File: config.mk
export PLATFORM = ihp-sg13g2
export DESIGN_NAME = smg_scan_ctrl
export DESIGN_NICKNAME = d
export VERILOG_FILES = /design/src/rtl/smg_pkg.sv /design/src/rtl/smg_hex_decode.sv /design/src/rtl/smg_scan_ctrl.sv
export SDC_FILE = /design/constraint.sdc
export NUM_CORES = 1
export LEC_CHECK = 0
export ABC_AREA = 1
export BUFFER_PORTS_ARGS = -buffer_cell sg13g2_buf_2
export CORE_UTILIZATION = 46
export CTS_CLUSTER_SIZE = 4
export DETAILED_ROUTE_END_ITERATION = 16
export GPL_TIMING_DRIVEN = 0
export PLACE_DENSITY_LB_ADDON = 0.25
export REMOVE_ABC_BUFFERS = 1
export SYNTH_ARGS = -nofsm -noshare
export SYNTH_HDL_FRONTEND = slang
export SYNTH_HIERARCHICAL = 1
export SYNTH_SLANG_ARGS = --single-unit
File: constraint.sdc
create_clock -name clk -period 3 [get_ports clk]
set_clock_uncertainty 0.1 [all_clocks]
set_input_delay 0.3 -clock clk [delete_from_list [all_inputs] [get_ports clk]]
set_output_delay 0.3 -clock clk [all_outputs]
set_load 0.02 [all_outputs]
File: src/rtl/smg_pkg.sv
// Shared definitions for the 8-digit seven-segment scan controller:
// digit count, FSM states, digit record layout and segment pattern table.
package smg_pkg;

   localparam int unsigned NUM_DIGITS = 8;
   localparam int unsigned IDX_W      = $clog2(NUM_DIGITS);
   localparam logic [7:0]  CS_NONE    = 8'hFF;

   typedef enum logic [1:0] {
      ST_OFF   = 2'd0,
      ST_BLANK = 2'd1,
      ST_SHOW  = 2'd2
   } state_t;

   typedef struct packed {
      logic       on;
      logic       dp;
      logic [3:0] hex;
   } digit_t;

   // Segment patterns {g,f,e,d,c,b,a}, indexed by hex value (entry 0 is rightmost).
   localparam logic [15:0][6:0] SEG_TABLE = {
      7'h71, 7'h79, 7'h5E, 7'h39, 7'h7C, 7'h77, 7'h6F, 7'h7F,
      7'h07, 7'h7D, 7'h6D, 7'h66, 7'h4F, 7'h5B, 7'h06, 7'h3F
   };

endpackage

File: src/rtl/smg_hex_decode.sv
// Combinational hex-to-segment decode; a blanked digit drives no segments.
module smg_hex_decode
   import smg_pkg::*;
(
   input  logic [3:0] hex,
   input  logic       dp,
   input  logic       on,
   output logic [7:0] seg
);

   always_comb begin
      seg = on ? {dp, SEG_TABLE[hex]} : 8'h00;
   end

endmodule

File: src/rtl/smg_scan_ctrl.sv
// Multiplexed scan controller for an 8-digit common-cathode display:
// cycles OFF -> BLANK -> SHOW per digit, with registered segment/select outputs.
module smg_scan_ctrl
   import smg_pkg::*;
#(
   parameter int unsigned CLK_DIV   = 50000,
   parameter int unsigned BLANK_CYC = 16
) (
   input  logic       clk,
   input  logic       rst_n,
   input  logic       disp_en,
   input  logic       wr_en,
   input  logic [2:0] wr_addr,
   input  logic [5:0] wr_data,
   output logic [7:0] SMG,
   output logic [7:0] SMG_CS,
   output logic       frame_done
);

   localparam int unsigned      CNT_W      = (CLK_DIV > 1) ? $clog2(CLK_DIV) : 1;
   localparam logic [CNT_W-1:0] SHOW_LAST  = CNT_W'(CLK_DIV - 1);
   localparam logic [CNT_W-1:0] BLANK_LAST = CNT_W'(BLANK_CYC - 1);

   state_t           state, state_nxt;
   logic [CNT_W-1:0] cnt, cnt_nxt;
   logic [IDX_W-1:0] idx, idx_nxt;
   logic             frame_nxt;
   logic [7:0]       cs_nxt;
   logic [7:0]       seg_dec;
   digit_t           regs [NUM_DIGITS];
   digit_t           cur;

   // NOTE: the register file is small and must read back blank after reset,
   // so every entry is reset explicitly rather than left as plain RAM.
   always_ff @(posedge clk or negedge rst_n) begin
      if (!rst_n) begin
         for (int i = 0; i < int'(NUM_DIGITS); i++) begin
            regs[i] <= '0;
         end
      end else if (wr_en) begin
         regs[wr_addr] <= digit_t'(wr_data);
      end
   end

   // NOTE: every signal gets a default before the case so no path leaves one
   // unassigned, which would otherwise infer a latch.
   always_comb begin
      state_nxt = state;
      cnt_nxt   = cnt + 1'b1;
      idx_nxt   = idx;
      frame_nxt = 1'b0;
      if (!disp_en) begin
         state_nxt = ST_OFF;
         cnt_nxt   = '0;
         idx_nxt   = '0;
      end else begin
         unique case (state)
            ST_OFF: begin
               state_nxt = ST_BLANK;
               cnt_nxt   = '0;
            end
            ST_BLANK: begin
               if (cnt == BLANK_LAST) begin
                  state_nxt = ST_SHOW;
                  cnt_nxt   = '0;
               end
            end
            ST_SHOW: begin
               if (cnt == SHOW_LAST) begin
                  state_nxt = ST_BLANK;
                  cnt_nxt   = '0;
                  idx_nxt   = idx + 1'b1;
                  frame_nxt = (idx == IDX_W'(NUM_DIGITS - 1));
               end
            end
            default: begin
               state_nxt = ST_OFF;
               cnt_nxt   = '0;
               idx_nxt   = '0;
            end
         endcase
      end
   end

   // Outputs are computed from the next state so the registered drive lines
   // change on the same edge as the FSM, not one cycle behind it.
   assign cur    = regs[idx_nxt];
   assign cs_nxt = (state_nxt == ST_SHOW) ? ~(8'(1) << idx_nxt) : CS_NONE;

   smg_hex_decode u_dec (
      .hex (cur.hex),
      .dp  (cur.dp),
      .on  (cur.on),
      .seg (seg_dec)
   );

   // NOTE: sequential state uses non-blocking assignments so every register
   // samples pre-edge values regardless of statement order.
   always_ff @(posedge clk or negedge rst_n) begin
      if (!rst_n) begin
         state      <= ST_OFF;
         cnt        <= '0;
         idx        <= '0;
         SMG        <= 8'h00;
         SMG_CS     <= CS_NONE;
         frame_done <= 1'b0;
      end else begin
         state      <= state_nxt;
         cnt        <= cnt_nxt;
         idx        <= idx_nxt;
         SMG        <= (state_nxt == ST_SHOW) ? seg_dec : 8'h00;
         SMG_CS     <= cs_nxt;
         frame_done <= frame_nxt;
      end
   end

endmodule

File: ihp-sg13g2_excerpts/config.mk
# From ihp-sg13g2/config.mk (excerpt)
# The design's config.mk overrides what is set with ?=.
export DONT_USE_CELLS += \
sg13g2_lgcp_1 \
sg13g2_sighold \
sg13g2_slgcp_1 \
sg13g2_dfrbp_2
export CORE_MARGIN ?= 17.5
export PLACE_DENSITY ?= 0.65
export MIN_ROUTING_LAYER    ?= Metal2
export MAX_ROUTING_LAYER    ?= Metal5
File: ihp-sg13g2_excerpts/tech.lef
# From ihp-sg13g2/lef/sg13g2_tech.lef (excerpt)
LAYER Metal1
  TYPE ROUTING ;
  DIRECTION HORIZONTAL ;
  PITCH 0.42 ;
  WIDTH 0.16 ;
END Metal1
LAYER Metal2
  TYPE ROUTING ;
  DIRECTION VERTICAL ;
  PITCH 0.48 ;
  WIDTH 0.20 ;
END Metal2
LAYER Metal3
  TYPE ROUTING ;
  DIRECTION HORIZONTAL ;
  PITCH 0.42 ;
  WIDTH 0.20 ;
END Metal3
LAYER Metal4
  TYPE ROUTING ;
  DIRECTION VERTICAL ;
  PITCH 0.48 ;
  WIDTH 0.20 ;
END Metal4
LAYER Metal5
  TYPE ROUTING ;
  DIRECTION HORIZONTAL ;
  PITCH 0.42 ;
  WIDTH 0.20 ;
END Metal5
# From ihp-sg13g2/lef/sg13g2_stdcell.lef (excerpt)
SITE CoreSite
  CLASS CORE ;
  SIZE 0.48 BY 3.78 ;
END CoreSite
File: ihp-sg13g2_excerpts/setRC.tcl
# From ihp-sg13g2/setRC.tcl (excerpt)
# Resistance in kohm and capacitance in pF, per um of wire. Final timing uses extracted values instead.
set_layer_rc -layer Metal2 -resistance 2.53519E-03 -capacitance 1.69121E-04
set_layer_rc -layer Metal3 -resistance 1.54329E-03 -capacitance 1.82832E-04
set_layer_rc -layer Metal4 -resistance 6.31424E-04 -capacitance 1.66454E-04
set_layer_rc -layer Metal5 -resistance 6.84051E-04 -capacitance 8.57431E-05
set_wire_rc -signal -resistance 2.07259E-03 -capacitance 1.73072E-04
set_wire_rc -clock -resistance 2.48603E-03 -capacitance 1.44812E-04
File: ihp-sg13g2_excerpts/cells.lib
/* Parts of the Liberty data used for synthesis and timing (excerpt, values as in the source).
   Cells: for some kinds of gate, the type with the most instances after synthesis of the first run.
   It also covers part of the worst setup path after layout of the first run. Some of that path's
   arcs have their delay table, in full. Other cells, attributes and tables are omitted. */
/* ihp-sg13g2/lib/sg13g2_stdcell_typ_1p20V_25C.lib */
library (sg13g2_stdcell_typ_1p20V_25C) {
  delay_model : table_lookup;
  capacitive_load_unit (1,pf);
  leakage_power_unit : "1pW";
  time_unit : "1ns";
  voltage_unit : "1V";
  nom_temperature : 25;
  nom_voltage : 1.2;
  operating_conditions (sg13g2_stdcell_typ_1p20V_25C) {
    process : 1;
    temperature : 25;
    voltage : 1.2;
  }
  lu_table_template (TIMING_DELAY_7x7ds1) {
    variable_1 : input_net_transition;
    variable_2 : total_output_net_capacitance;
  }
  cell (sg13g2_dfrbpq_1) {
    area : 48.9888;
    cell_leakage_power : 510.516;
    pin (Q) {
      direction : "output";
      function : "IQ";
    }
    pin (CLK) {
      direction : "input";
      capacitance : 0.00276968;
    }
    pin (D) {
      direction : "input";
      capacitance : 0.00141962;
    }
    pin (RESET_B) {
      direction : "input";
      capacitance : 0.00508666;
    }
    ff (IQ,IQN) {
      clear : "RESET_B'";
      clocked_on : "CLK";
      next_state : "D";
    }
  }
  cell (sg13g2_inv_1) {
    area : 5.4432;
    cell_leakage_power : 63.0032;
    pin (Y) {
      direction : "output";
      function : "!(A)";
      timing () {
        related_pin : "A";
        timing_sense : negative_unate;
        timing_type : combinational;
        cell_rise (TIMING_DELAY_7x7ds1) {
          index_1 ("0.0186, 0.0966, 0.174, 0.3294, 0.6408, 1.263, 2.5074");
          index_2 ("0.001, 0.0234, 0.039, 0.0648, 0.108, 0.18, 0.3");
          values ( \
            "0.0205647, 0.0848969, 0.128137, 0.199515, 0.318905, 0.518173, 0.849492", \
            "0.0398334, 0.127379, 0.172342, 0.243951, 0.363448, 0.563548, 0.894211", \
            "0.0494593, 0.16103, 0.211237, 0.285953, 0.405855, 0.604919, 0.93662", \
            "0.06145, 0.213087, 0.276414, 0.363301, 0.491278, 0.693125, 1.02497", \
            "0.0755205, 0.288689, 0.374069, 0.487653, 0.64212, 0.86334, 1.20383", \
            "0.0904964, 0.386189, 0.508826, 0.663145, 0.869187, 1.1435, 1.52963", \
            "0.103076, 0.507299, 0.680755, 0.904929, 1.19043, 1.56201, 2.05537" \
          );
        }
      }
    }
    pin (A) {
      direction : "input";
      capacitance : 0.00286745;
    }
  }
  cell (sg13g2_nand2_1) {
    area : 7.2576;
    cell_leakage_power : 81.2456;
    pin (Y) {
      direction : "output";
      function : "!(A*B)";
    }
    pin (A) {
      direction : "input";
      capacitance : 0.00288593;
    }
    pin (B) {
      direction : "input";
      capacitance : 0.00297812;
    }
  }
  cell (sg13g2_nand2_2) {
    area : 10.8864;
    pin (Y) {
      direction : "output";
      function : "!(A*B)";
      timing () {
        related_pin : "A";
        timing_sense : negative_unate;
        timing_type : combinational;
        cell_fall (TIMING_DELAY_7x7ds1) {
          index_1 ("0.0186, 0.0966, 0.174, 0.3294, 0.6408, 1.263, 2.5074");
          index_2 ("0.001, 0.0468, 0.078, 0.1296, 0.216, 0.36, 0.6");
          values ( \
            "0.027759, 0.128487, 0.194985, 0.3049, 0.488909, 0.795165, 1.30555", \
            "0.0486642, 0.169885, 0.237191, 0.347275, 0.531201, 0.837848, 1.34838", \
            "0.0604594, 0.205843, 0.277278, 0.388975, 0.572965, 0.879277, 1.39052", \
            "0.0763355, 0.262417, 0.345925, 0.467489, 0.655471, 0.962134, 1.4726", \
            "0.099341, 0.346731, 0.452737, 0.598365, 0.809961, 1.12933, 1.64114", \
            "0.131764, 0.467953, 0.607116, 0.796369, 1.05556, 1.42464, 1.97195", \
            "0.178595, 0.631576, 0.82412, 1.07624, 1.41814, 1.88283, 2.53313" \
          );
        }
      }
    }
    pin (A) {
      direction : "input";
      capacitance : 0.00559162;
    }
    pin (B) {
      direction : "input";
      capacitance : 0.00571313;
    }
  }
  cell (sg13g2_nor2_1) {
    area : 7.2576;
    cell_leakage_power : 82.9235;
    pin (Y) {
      direction : "output";
      function : "!(A+B)";
    }
    pin (A) {
      direction : "input";
      capacitance : 0.00304068;
    }
    pin (B) {
      direction : "input";
      capacitance : 0.00291906;
    }
  }
  cell (sg13g2_nor2b_1) {
    area : 9.072;
    pin (Y) {
      direction : "output";
      function : "!(A+!B_N)";
      timing () {
        related_pin : "B_N";
        timing_sense : positive_unate;
        timing_type : combinational;
        cell_rise (TIMING_DELAY_7x7ds1) {
          index_1 ("0.0186, 0.0966, 0.174, 0.3294, 0.6408, 1.263, 2.5074");
          index_2 ("0.001, 0.0234, 0.039, 0.0648, 0.108, 0.18, 0.3");
          values ( \
            "0.0718906, 0.203199, 0.292994, 0.441362, 0.689935, 1.10338, 1.79305", \
            "0.105429, 0.236985, 0.327056, 0.475574, 0.724119, 1.13847, 1.82787", \
            "0.126989, 0.258726, 0.348764, 0.49739, 0.746092, 1.15988, 1.85035", \
            "0.15766, 0.290193, 0.380441, 0.529099, 0.777586, 1.19165, 1.88131", \
            "0.199678, 0.335331, 0.425212, 0.574097, 0.822785, 1.23694, 1.92687", \
            "0.257633, 0.399417, 0.489182, 0.638048, 0.887326, 1.3009, 1.99071", \
            "0.33249, 0.488753, 0.578974, 0.728364, 0.977157, 1.39116, 2.08124" \
          );
        }
      }
    }
    pin (A) {
      direction : "input";
      capacitance : 0.00292348;
    }
    pin (B_N) {
      direction : "input";
      capacitance : 0.00226593;
    }
  }
  cell (sg13g2_o21ai_1) {
    area : 9.072;
    cell_leakage_power : 126.64;
    pin (Y) {
      direction : "output";
      function : "!((A1+A2)*B1)";
    }
    pin (A1) {
      direction : "input";
      capacitance : 0.00337155;
    }
    pin (A2) {
      direction : "input";
      capacitance : 0.0033406;
    }
    pin (B1) {
      direction : "input";
      capacitance : 0.00320963;
    }
  }
}
The excerpt's cells in the synthesized netlist of the first run.
Instances and area: dfrbpq_1 (number 86, area of all instances 4213.0 um^2); nand2_1 (number 82, area of all instances 595.1 um^2); nor2_1 (number 70, area of all instances 508.0 um^2); inv_1 (number 48, area of all instances 261.3 um^2); o21ai_1 (number 39, area of all instances 353.8 um^2); nand2_2 (number 20, area of all instances 217.7 um^2); nor2b_1 (number 14, area of all instances 127.0 um^2); types not in the excerpt (17) (number 140, area of all instances 1355.4 um^2); all cells (number 499, area of all instances 7631.4 um^2).

Slew, load and delay along the final worst setup path of the first run. With extracted wires. A load is pins plus wire; the timer also models wire resistance, so a delay can differ from the table's value at that load.

Kind: register to register. Launch clock arrival: 0.3282 ns.

Arcs: dfrbpq_1 (pins CLK->Q, edges rise->rise, input wire delay 0.0000 ns, input slew 0.0342 ns, load 0.0144 pF, cell delay 0.2028 ns, arrival at the output 0.5310 ns); nand2_2 (pins A->Y, edges rise->fall, input wire delay 0.0001 ns, input slew 0.0668 ns, load 0.0163 pF, cell delay 0.0785 ns, arrival at the output 0.6096 ns); nor2_2 (pins B->Y, edges fall->rise, input wire delay 0.0001 ns, input slew 0.0653 ns, load 0.0140 pF, cell delay 0.0876 ns, arrival at the output 0.6973 ns); nand2_2 (pins A->Y, edges rise->fall, input wire delay 0.0001 ns, input slew 0.0791 ns, load 0.0110 pF, cell delay 0.0695 ns, arrival at the output 0.7669 ns); nor2_2 (pins A->Y, edges fall->rise, input wire delay 0.0001 ns, input slew 0.0529 ns, load 0.0145 pF, cell delay 0.0917 ns, arrival at the output 0.8587 ns); nand2_2 (pins A->Y, edges rise->fall, input wire delay 0.0002 ns, input slew 0.0836 ns, load 0.0231 pF, cell delay 0.1019 ns, arrival at the output 0.9607 ns); o21ai_1 (pins A2->Y, edges fall->rise, input wire delay 0.0002 ns, input slew 0.0869 ns, load 0.0088 pF, cell delay 0.1407 ns, arrival at the output 1.1016 ns); nand2_1 (pins A->Y, edges rise->fall, input wire delay 0.0000 ns, input slew 0.1240 ns, load 0.0036 pF, cell delay 0.0714 ns, arrival at the output 1.1731 ns); nor2b_1 (pins A->Y, edges fall->rise, input wire delay 0.0000 ns, input slew 0.0506 ns, load 0.0054 pF, cell delay 0.0715 ns, arrival at the output 1.2446 ns); buf_1 (pins A->X, edges rise->rise, input wire delay 0.0001 ns, input slew 0.0659 ns, load 0.0413 pF, cell delay 0.1855 ns, arrival at the output 1.4302 ns); buf_1 (pins A->X, edges rise->rise, input wire delay 0.0000 ns, input slew 0.1733 ns, load 0.0408 pF, cell delay 0.2190 ns, arrival at the output 1.6492 ns); nor2_2 (pins A->Y, edges rise->fall, input wire delay 0.0002 ns, input slew 0.1717 ns, load 0.0052 pF, cell delay 0.0733 ns, arrival at the output 1.7228 ns); buf_1 (pins A->X, edges fall->fall, input wire delay 0.0000 ns, input slew 0.0463 ns, load 0.0732 pF, cell delay 0.2296 ns, arrival at the output 1.9525 ns); nand2_2 (pins A->Y, edges fall->rise, input wire delay 0.0022 ns, input slew 0.2297 ns, load 0.0037 pF, cell delay 0.0594 ns, arrival at the output 2.0141 ns); nand2_1 (pins A->Y, edges rise->fall, input wire delay 0.0000 ns, input slew 0.0522 ns, load 0.0041 pF, cell delay 0.0541 ns, arrival at the output 2.0682 ns); nor2_1 (pins A->Y, edges fall->rise, input wire delay 0.0000 ns, input slew 0.0405 ns, load 0.0165 pF, cell delay 0.1404 ns, arrival at the output 2.2086 ns); nor2_2 (pins B->Y, edges rise->fall, input wire delay 0.0003 ns, input slew 0.1619 ns, load 0.0379 pF, cell delay 0.1340 ns, arrival at the output 2.3429 ns); inv_1 (pins A->Y, edges fall->rise, input wire delay 0.0004 ns, input slew 0.0949 ns, load 0.0117 pF, cell delay 0.0808 ns, arrival at the output 2.4242 ns); nand3_1 (pins A->Y, edges rise->fall, input wire delay 0.0001 ns, input slew 0.0669 ns, load 0.0085 pF, cell delay 0.1074 ns, arrival at the output 2.5316 ns); nand2_1 (pins A->Y, edges fall->rise, input wire delay 0.0001 ns, input slew 0.1136 ns, load 0.0083 pF, cell delay 0.0756 ns, arrival at the output 2.6073 ns); nor2_2 (pins A->Y, edges rise->fall, input wire delay 0.0001 ns, input slew 0.0595 ns, load 0.0041 pF, cell delay 0.0417 ns, arrival at the output 2.6491 ns); nor2_1 (pins B->Y, edges fall->rise, input wire delay 0.0000 ns, input slew 0.0252 ns, load 0.0027 pF, cell delay 0.0473 ns, arrival at the output 2.6964 ns); nor2b_1 (pins B_N->Y, edges rise->rise, input wire delay 0.0000 ns, input slew 0.0437 ns, load 0.0040 pF, cell delay 0.1000 ns, arrival at the output 2.7964 ns).

Data arrival time: 2.7964 ns. Data required time: 3.1009 ns. Setup slack: 0.3045 ns.

==> metrics, run 1 <==
Layout Nets 588; cells on worst reg2reg path 22; Setup CP Type reg -> reg; Top delay family on crit path simple AND/OR/NAND/NOR gates; number of hold buffers added after cts 0; commonest non-fill, non-tap cell in the layout dfrbpq_1; status finished, violations left; WP data arrival 2.80 ns; vias post-DR 3462; HP Class in -> reg; internal power 2.199 mW; # Max-Cap Violations 0; max-fanout violation count 1; period utilisation layout 89.85%; post-detailed-route count of antenna-violating nets 0; Antenna diodes 0; post-layout min period 2.696 ns; number of antenna violations at the first check in global routing 0; Setup crit end SMG[3]$_DFF_PN0_; fin util 53.40%; Vias/cell 5.938; Die X 163.8 µm; postcts setup bufs 0; TritonCTS Sinks 86; TritonRoute pass-1 iters 4; final count of negative-setup-slack endpoints 0; I/O pin cnt 30; H-tree levels 4; CP bufs+invs 4; Mean Syn Cell Area 15.29 µm²; CP dominant cell by count nor2_2; Final Max Slew Viols 0; core region area 15990 µm²; drt drc 0; post-synthesis cell count 499; synth warn 4; Cell Area, Synth 7631 µm²; global route overflow 0; DP Wirelength 10070 µm; share of the synthesized area in the top cell type 55.21%; WP data required 3.10 ns; number of CTS-inserted buffers 17; P_sw 0.4675 mW; failing checks fanout limit; Max Clk Rate 371.0 MHz; largest cells by area after synthesis dfrbpq_1, nand2_1, nor2_1; power share of the sequential group 65.3%; Row Count 33; CTS tree done; layout overhead on the synthesized area 11.86%; first-pass GRT wire length 21900 µm; CP Capture Type flop; die height 163.8 µm; most frequent cells in the layout dfrbpq_1, nand2_1, nor2_1, inv_1, nand3_1; post-layout instance area 8537 µm²; post-synth top area cell dfrbpq_1; Slew HR 84.67%; final WL 13510 µm; total track usage 7.198%; crit path launch type flop; Combinational Power Share 8.2%; Max VDD drop 3.424 mV; critical path cell sequence nand2_2 -> nor2_2 -> nand2_2 -> nor2_2 -> nand2_2 -> o21ai_1 -> nand2_1 -> nor2b_1 -> buf_1 -> buf_1 -> nor2_2 -> buf_1 -> nand2_2 -> nand2_1 -> nor2_1 -> nor2_2 -> inv_1 -> nand3_1 -> nand2_1 -> nor2_2 -> nor2_1 -> nor2b_1; Slowest-stage cell, CP buf_1; internal reg-to-reg setup slack 0.30 ns; WL/cell 23.17 µm; Synth Register Bits 86; die area 26830 µm²; Well Taps 0; placed instance area 8076 µm²; initial drt markers 155; share of layout cells above drive strength 1 15.78%; setup TNS 0 ns; Root Driver buf_4; crit-path max FO 8; Initial Util 47.74%; Worst R2R Start cnt[0]$_DFF_PN0_; Clk network pwr share 26.5%; Worst-path clk slew 0.03 ns; vias in the first global route 3609; Worst-Skew Late Latency 0.33 ns; RSZ-0062 raised after global routing false; clock buffer depth 2; Net Sw Frac 17.53%; sequential area share after synthesis 55.21%; Leak Pwr 504.6 nW; Resize count post-CTS 0; r2r endpoint SMG[3]$_DFF_PN0_; IO buf count 29; largest net degree at the start of global routing 17; Worst Tran Pin Value 0.3845 ns; final RePlAce weighted congestion 0.4769; max incr delay on CP 0.23 ns; Yosys cell types 24; Pwr per Cell Area 312.4 nW/µm²; Setup crit start cnt[0]$_DFF_PN0_; Final Hold Fails 0; CP Depth 22
[layer usage]
layer	share of wire, %	wire [µm]	global-route usage [%]
Metal4	2.8	384	0.05119
Metal5	0	0	0
Metal2	51	6834	17.10
Metal3	47	6289	12.13
[state kept, by name, indices dropped and copies added (netlist names)]
| signal | flops |
|---|---|
| frame_done | 1 |
| SMG_CS | 8 |
| regs | 48 |
| cnt | 16 |
| idx | 3 |
| SMG | 8 |
| state | 2 |
[tightest hold or removal path, delay by kind of cell]
family          cells  cell delay, ns
compound gates      2            0.10
buf+inv             1            0.10
[synthesized netlist by cell type, drive strengths merged]
| master | n |
|---|---|
| nand2 | 102 |
| dfrbpq | 86 |
| nor2 | 83 |
| inv | 51 |
| nand3 | 48 |
| o21ai | 39 |
| a21oi | 28 |
| nor3 | 23 |
| buf | 14 |
| nor2b | 14 |
| nand2b | 3 |
| nand4 | 3 |
| nor4 | 2 |
| a221oi | 1 |
| and3 | 1 |
| xor2 | 1 |
[through the flow]
stage	power, mW	setup slack (ns)	hold slack [ns]	std cells
global placement	1.955	0.003637	0.1720	514
CTS	2.682	0.1306	0.08822	583
global route	2.767	0.06066	0.09151	583
detailed placement	1.970	0.1512	0.1751	556
floorplan	1.900	0.6747	0.1579	485
finish	2.667	0.3045	0.1038	583
[cell families after synthesis]
group                     after synthesis  synth area share [%]
AOI/OAI and AO/OA                      68                 8.298
xor gates and xnor gates                1                0.1902
buffers and inverters                  65                 5.421
DFF                                    86                 55.21
and+or+nand+nor                       279                 30.88
[cell type report]
cell class / instances / area, µm²
clock inverters: 10 / 54.43
multi-input cells: 348 / 3019
clock buffers: 17 / 391.9
fillers: 920 / 7450
inverters: 51 / 290.3
repair buffers: 71 / 567.9
flip-flops and latches: 86 / 4213
[worst min-delay path by stage]
stage                                 from          endpoint  slack (ns)  depth (start not counted)
after floorplan           cnt[0]$_DFF_PN0_  cnt[0]$_DFF_PN0_        0.16                          1
after global placement    cnt[0]$_DFF_PN0_  cnt[0]$_DFF_PN0_        0.17                          1
after detailed placement  cnt[0]$_DFF_PN0_  cnt[0]$_DFF_PN0_        0.18                          1
after CTS                          disp_en  idx[2]$_DFF_PN0_        0.09                          3
after global routing               disp_en  idx[2]$_DFF_PN0_        0.09                          3
final                              disp_en  idx[2]$_DFF_PN0_        0.10                          3
[power groups by stage]
stage               registers, mW  logic (mW)  clock network [mW]
finish                       1.74       0.219               0.707
global route                 1.75       0.247               0.773
CTS                          1.74       0.217               0.726
detailed placement           1.75       0.215                   0
global placement             1.75       0.201                   0
floorplan                    1.74       0.156                   0
No activity file was read; power rests on OpenSTA's default activity.
==> run 2: changes to the inputs <==
==> constraint.sdc (replaced) <==
create_clock -name clk -period 2.6 [get_ports clk]
set_clock_uncertainty 0.1 [all_clocks]
set_input_delay 0.26 -clock clk [delete_from_list [all_inputs] [get_ports clk]]
set_output_delay 0.26 -clock clk [all_outputs]
set_load 0.02 [all_outputs]
==> metrics, run 2 (synthesis gave the netlist of run 1 again) <==
status finished, violations left (unchanged); failing checks fanout limit (unchanged); core region area 15990 µm² (unchanged); crit-path max FO 8 (unchanged); Final Hold Fails 0 (unchanged); power share of the sequential group 65.1% (was 65.3%); post-detailed-route count of antenna-violating nets 0 (unchanged); Hold WS 0.06457 ns (was 0.1038 ns); Max VDD drop 3.934 mV (was 3.424 mV); TritonRoute pass-1 iters 4 (unchanged); Largest regs regs (48), cnt (16) (unchanged); vias in the first global route 3598 (was 3609); Worst Tran Pin Value 0.2851 ns (was 0.3845 ns); Root Driver buf_4 (unchanged); Clk network pwr share 26.5% (about the same); Layout Nets 596 (was 588); HP Class in -> reg (unchanged); Die X 163.8 µm (unchanged); die area 26830 µm² (unchanged); final RePlAce weighted congestion 0.4769 (unchanged); vias post-DR 3536 (was 3462); Well Taps 0 (unchanged); WP data required 2.70 ns (was 3.10 ns); max-fanout violation count 1 (unchanged); final WL 13670 µm (was 13510 µm); Worst-Skew Late Latency 0.33 ns (about the same); CTS tree done (unchanged); Pwr Total 3.085 mW (was 2.667 mW); layout overhead on the synthesized area 13.20% (was 11.86%); Worst R2R Start cnt[0]$_DFF_PN0_ (unchanged); die height 163.8 µm (unchanged); final count of negative-setup-slack endpoints 0 (unchanged); P_sw 0.5418 mW (was 0.4675 mW); # Max-Cap Violations 0 (unchanged); H-tree levels 4 (unchanged); largest net degree at the start of global routing 17 (unchanged); TritonCTS Sinks 86 (unchanged); post-layout min period 2.388 ns (was 2.696 ns); Setup CP Type reg -> reg (unchanged); Row Count 33 (unchanged); Pwr per Cell Area 357.1 nW/µm² (was 312.4 nW/µm²); setup TNS 0 ns (unchanged); total track usage 7.221% (was 7.198%); number of CTS-inserted buffers 17 (unchanged); crit path launch type flop (unchanged); I/O pin cnt 30 (unchanged); Largest register FFs 48 (unchanged); Worst-path clk slew 0.03 ns (about the same); Max Clk Rate 418.8 MHz (was 371.0 MHz); HP Start disp_en (unchanged); global route overflow 0 (unchanged); Hold Path Depth 3 (unchanged); initial drt markers 164 (was 155); period utilisation layout 91.84% (was 89.85%); clock buffer depth 2 (unchanged); cells on worst reg2reg path 21 (was 22); WHS Endpoint idx[2]$_DFF_PN0_ (unchanged); drt drc 0 (unchanged); Biggest register regs (unchanged); Initial Util 47.74% (unchanged); Finished Layout Cells 591 (was 583); CP Capture Type flop (unchanged); commonest non-fill, non-tap cell in the layout dfrbpq_1 (unchanged); Combinational Power Share 8.4% (was 8.2%); share of layout cells above drive strength 1 16.75% (was 15.78%); placed cells 556 (unchanged); Antenna diodes 0 (unchanged); Vias/cell 5.983 (was 5.938); most frequent cells in the layout dfrbpq_1, nand2_1, nor2_1, inv_1, nand3_1 (unchanged); r2r endpoint SMG[0]$_DFF_PN0_ (was SMG[3]$_DFF_PN0_); WP data arrival 2.49 ns (was 2.80 ns); internal reg-to-reg setup slack 0.21 ns (was 0.30 ns); IO buf count 29 (unchanged); number of antenna violations at the first check in global routing 0 (unchanged); DP Wirelength 10070 µm (unchanged); Net Sw Frac 17.56% (was 17.53%); Final Max Slew Viols 0 (unchanged); Slew HR 88.63% (was 84.67%); internal power 2.542 mW (was 2.199 mW); first-pass GRT wire length 21950 µm (was 21900 µm); WL/cell 23.13 µm (was 23.17 µm); Leak Pwr 501.2 nW (was 504.6 nW)
-- run 2: changes by cell type in the layout (fill, tap and decap cells not counted), sizes merged --
cell  previous run  this run
buf             88        96
-- run 2: what timing repair did --
item	4_1_cts	5_1_grt
hold buffers	0	0
endpoints found under the setup margin	7	7
pin swaps	0	6
setup buffers	0	8
resized for setup	5	6
-- run 2: stage by stage --
| step | instance area, µm² | setup WS, ns | utilization, % |
|---|---|---|---|
| 2_1_floorplan | 7508 | 0.2747 | - |
| 3_3_place_gp | 7771 | -0.3964 | 48.61 |
| 3_5_place_dp | 8076 | -0.2488 | 50.52 |
| 4_1_cts | 8539 | 0.01609 | 53.41 |
| 5_1_grt | 8638 | -0.004790 | 54.03 |
| 6_report | 8638 | 0.2121 | 54.03 |
-- run 2: per-layer routing --
layer / vias to the layer above / routed length [µm] / share of wire, % / global-route usage [%]
Metal4: 2 / 259 / 1.9 / 0
Metal3: 59 / 6311 / 46 / 12.20
Metal5: - / 18 / 0.13 / 0
Metal1: 1863 / - / - / -
Metal2: 1612 / 7078 / 52 / 17.16
-- run 2: critical path, cell delays in order (launching register included) --
cell and delay, ns:
dfrbpq_1 0.20, nand2_2 0.08, nor2_2 0.09, nand2_2 0.07, nor2_2 0.09, nand2_2 0.10
o21ai_1 0.14, nand2_1 0.07, nor2b_1 0.08, buf_4 0.14, buf_4 0.13, nor2_2 0.04
buf_2 0.12, nand2_1 0.05, nand2_1 0.05, nor2_1 0.13, nor2_2 0.10, buf_8 0.10
o21ai_1 0.12, o21ai_1 0.09, nor2b_1 0.06, nor2b_1 0.10
-- run 2: area by class of cell --
cell class / count / area [µm²]
fillers: 908 / 7348
repair buffers: 79 / 669.5
flip-flops and latches: 86 / 4213
multi-input cells: 348 / 3019
clock buffers: 17 / 391.9
inverters: 51 / 290.3
clock inverters: 10 / 54.43
-- run 2: power groups by stage --
stage               sequential, mW  combinational [mW]  clock [mW]
floorplan                     2.01               0.180           0
global placement              2.02               0.231           0
detailed placement            2.02               0.248           0
CTS                           2.01               0.252       0.838
global route                  2.02               0.292       0.894
finish                        2.01               0.260       0.816
-- run 2: how the worst max path moves through the flow --
stage / slack (ns) / end / from / cells past startpoint
2_1_floorplan: 0.27 / SMG[3]$_DFF_PN0_ / cnt[0]$_DFF_PN0_ / 19
3_3_place_gp: -0.40 / SMG[3]$_DFF_PN0_ / cnt[0]$_DFF_PN0_ / 19
3_5_place_dp: -0.25 / SMG[1]$_DFF_PN0_ / cnt[0]$_DFF_PN0_ / 20
4_1_cts: 0.02 / SMG[3]$_DFF_PN0_ / cnt[0]$_DFF_PN0_ / 22
5_1_grt: -0.005 / SMG[0]$_DFF_PN0_ / cnt[0]$_DFF_PN0_ / 22
6_report: 0.21 / SMG[0]$_DFF_PN0_ / cnt[0]$_DFF_PN0_ / 21
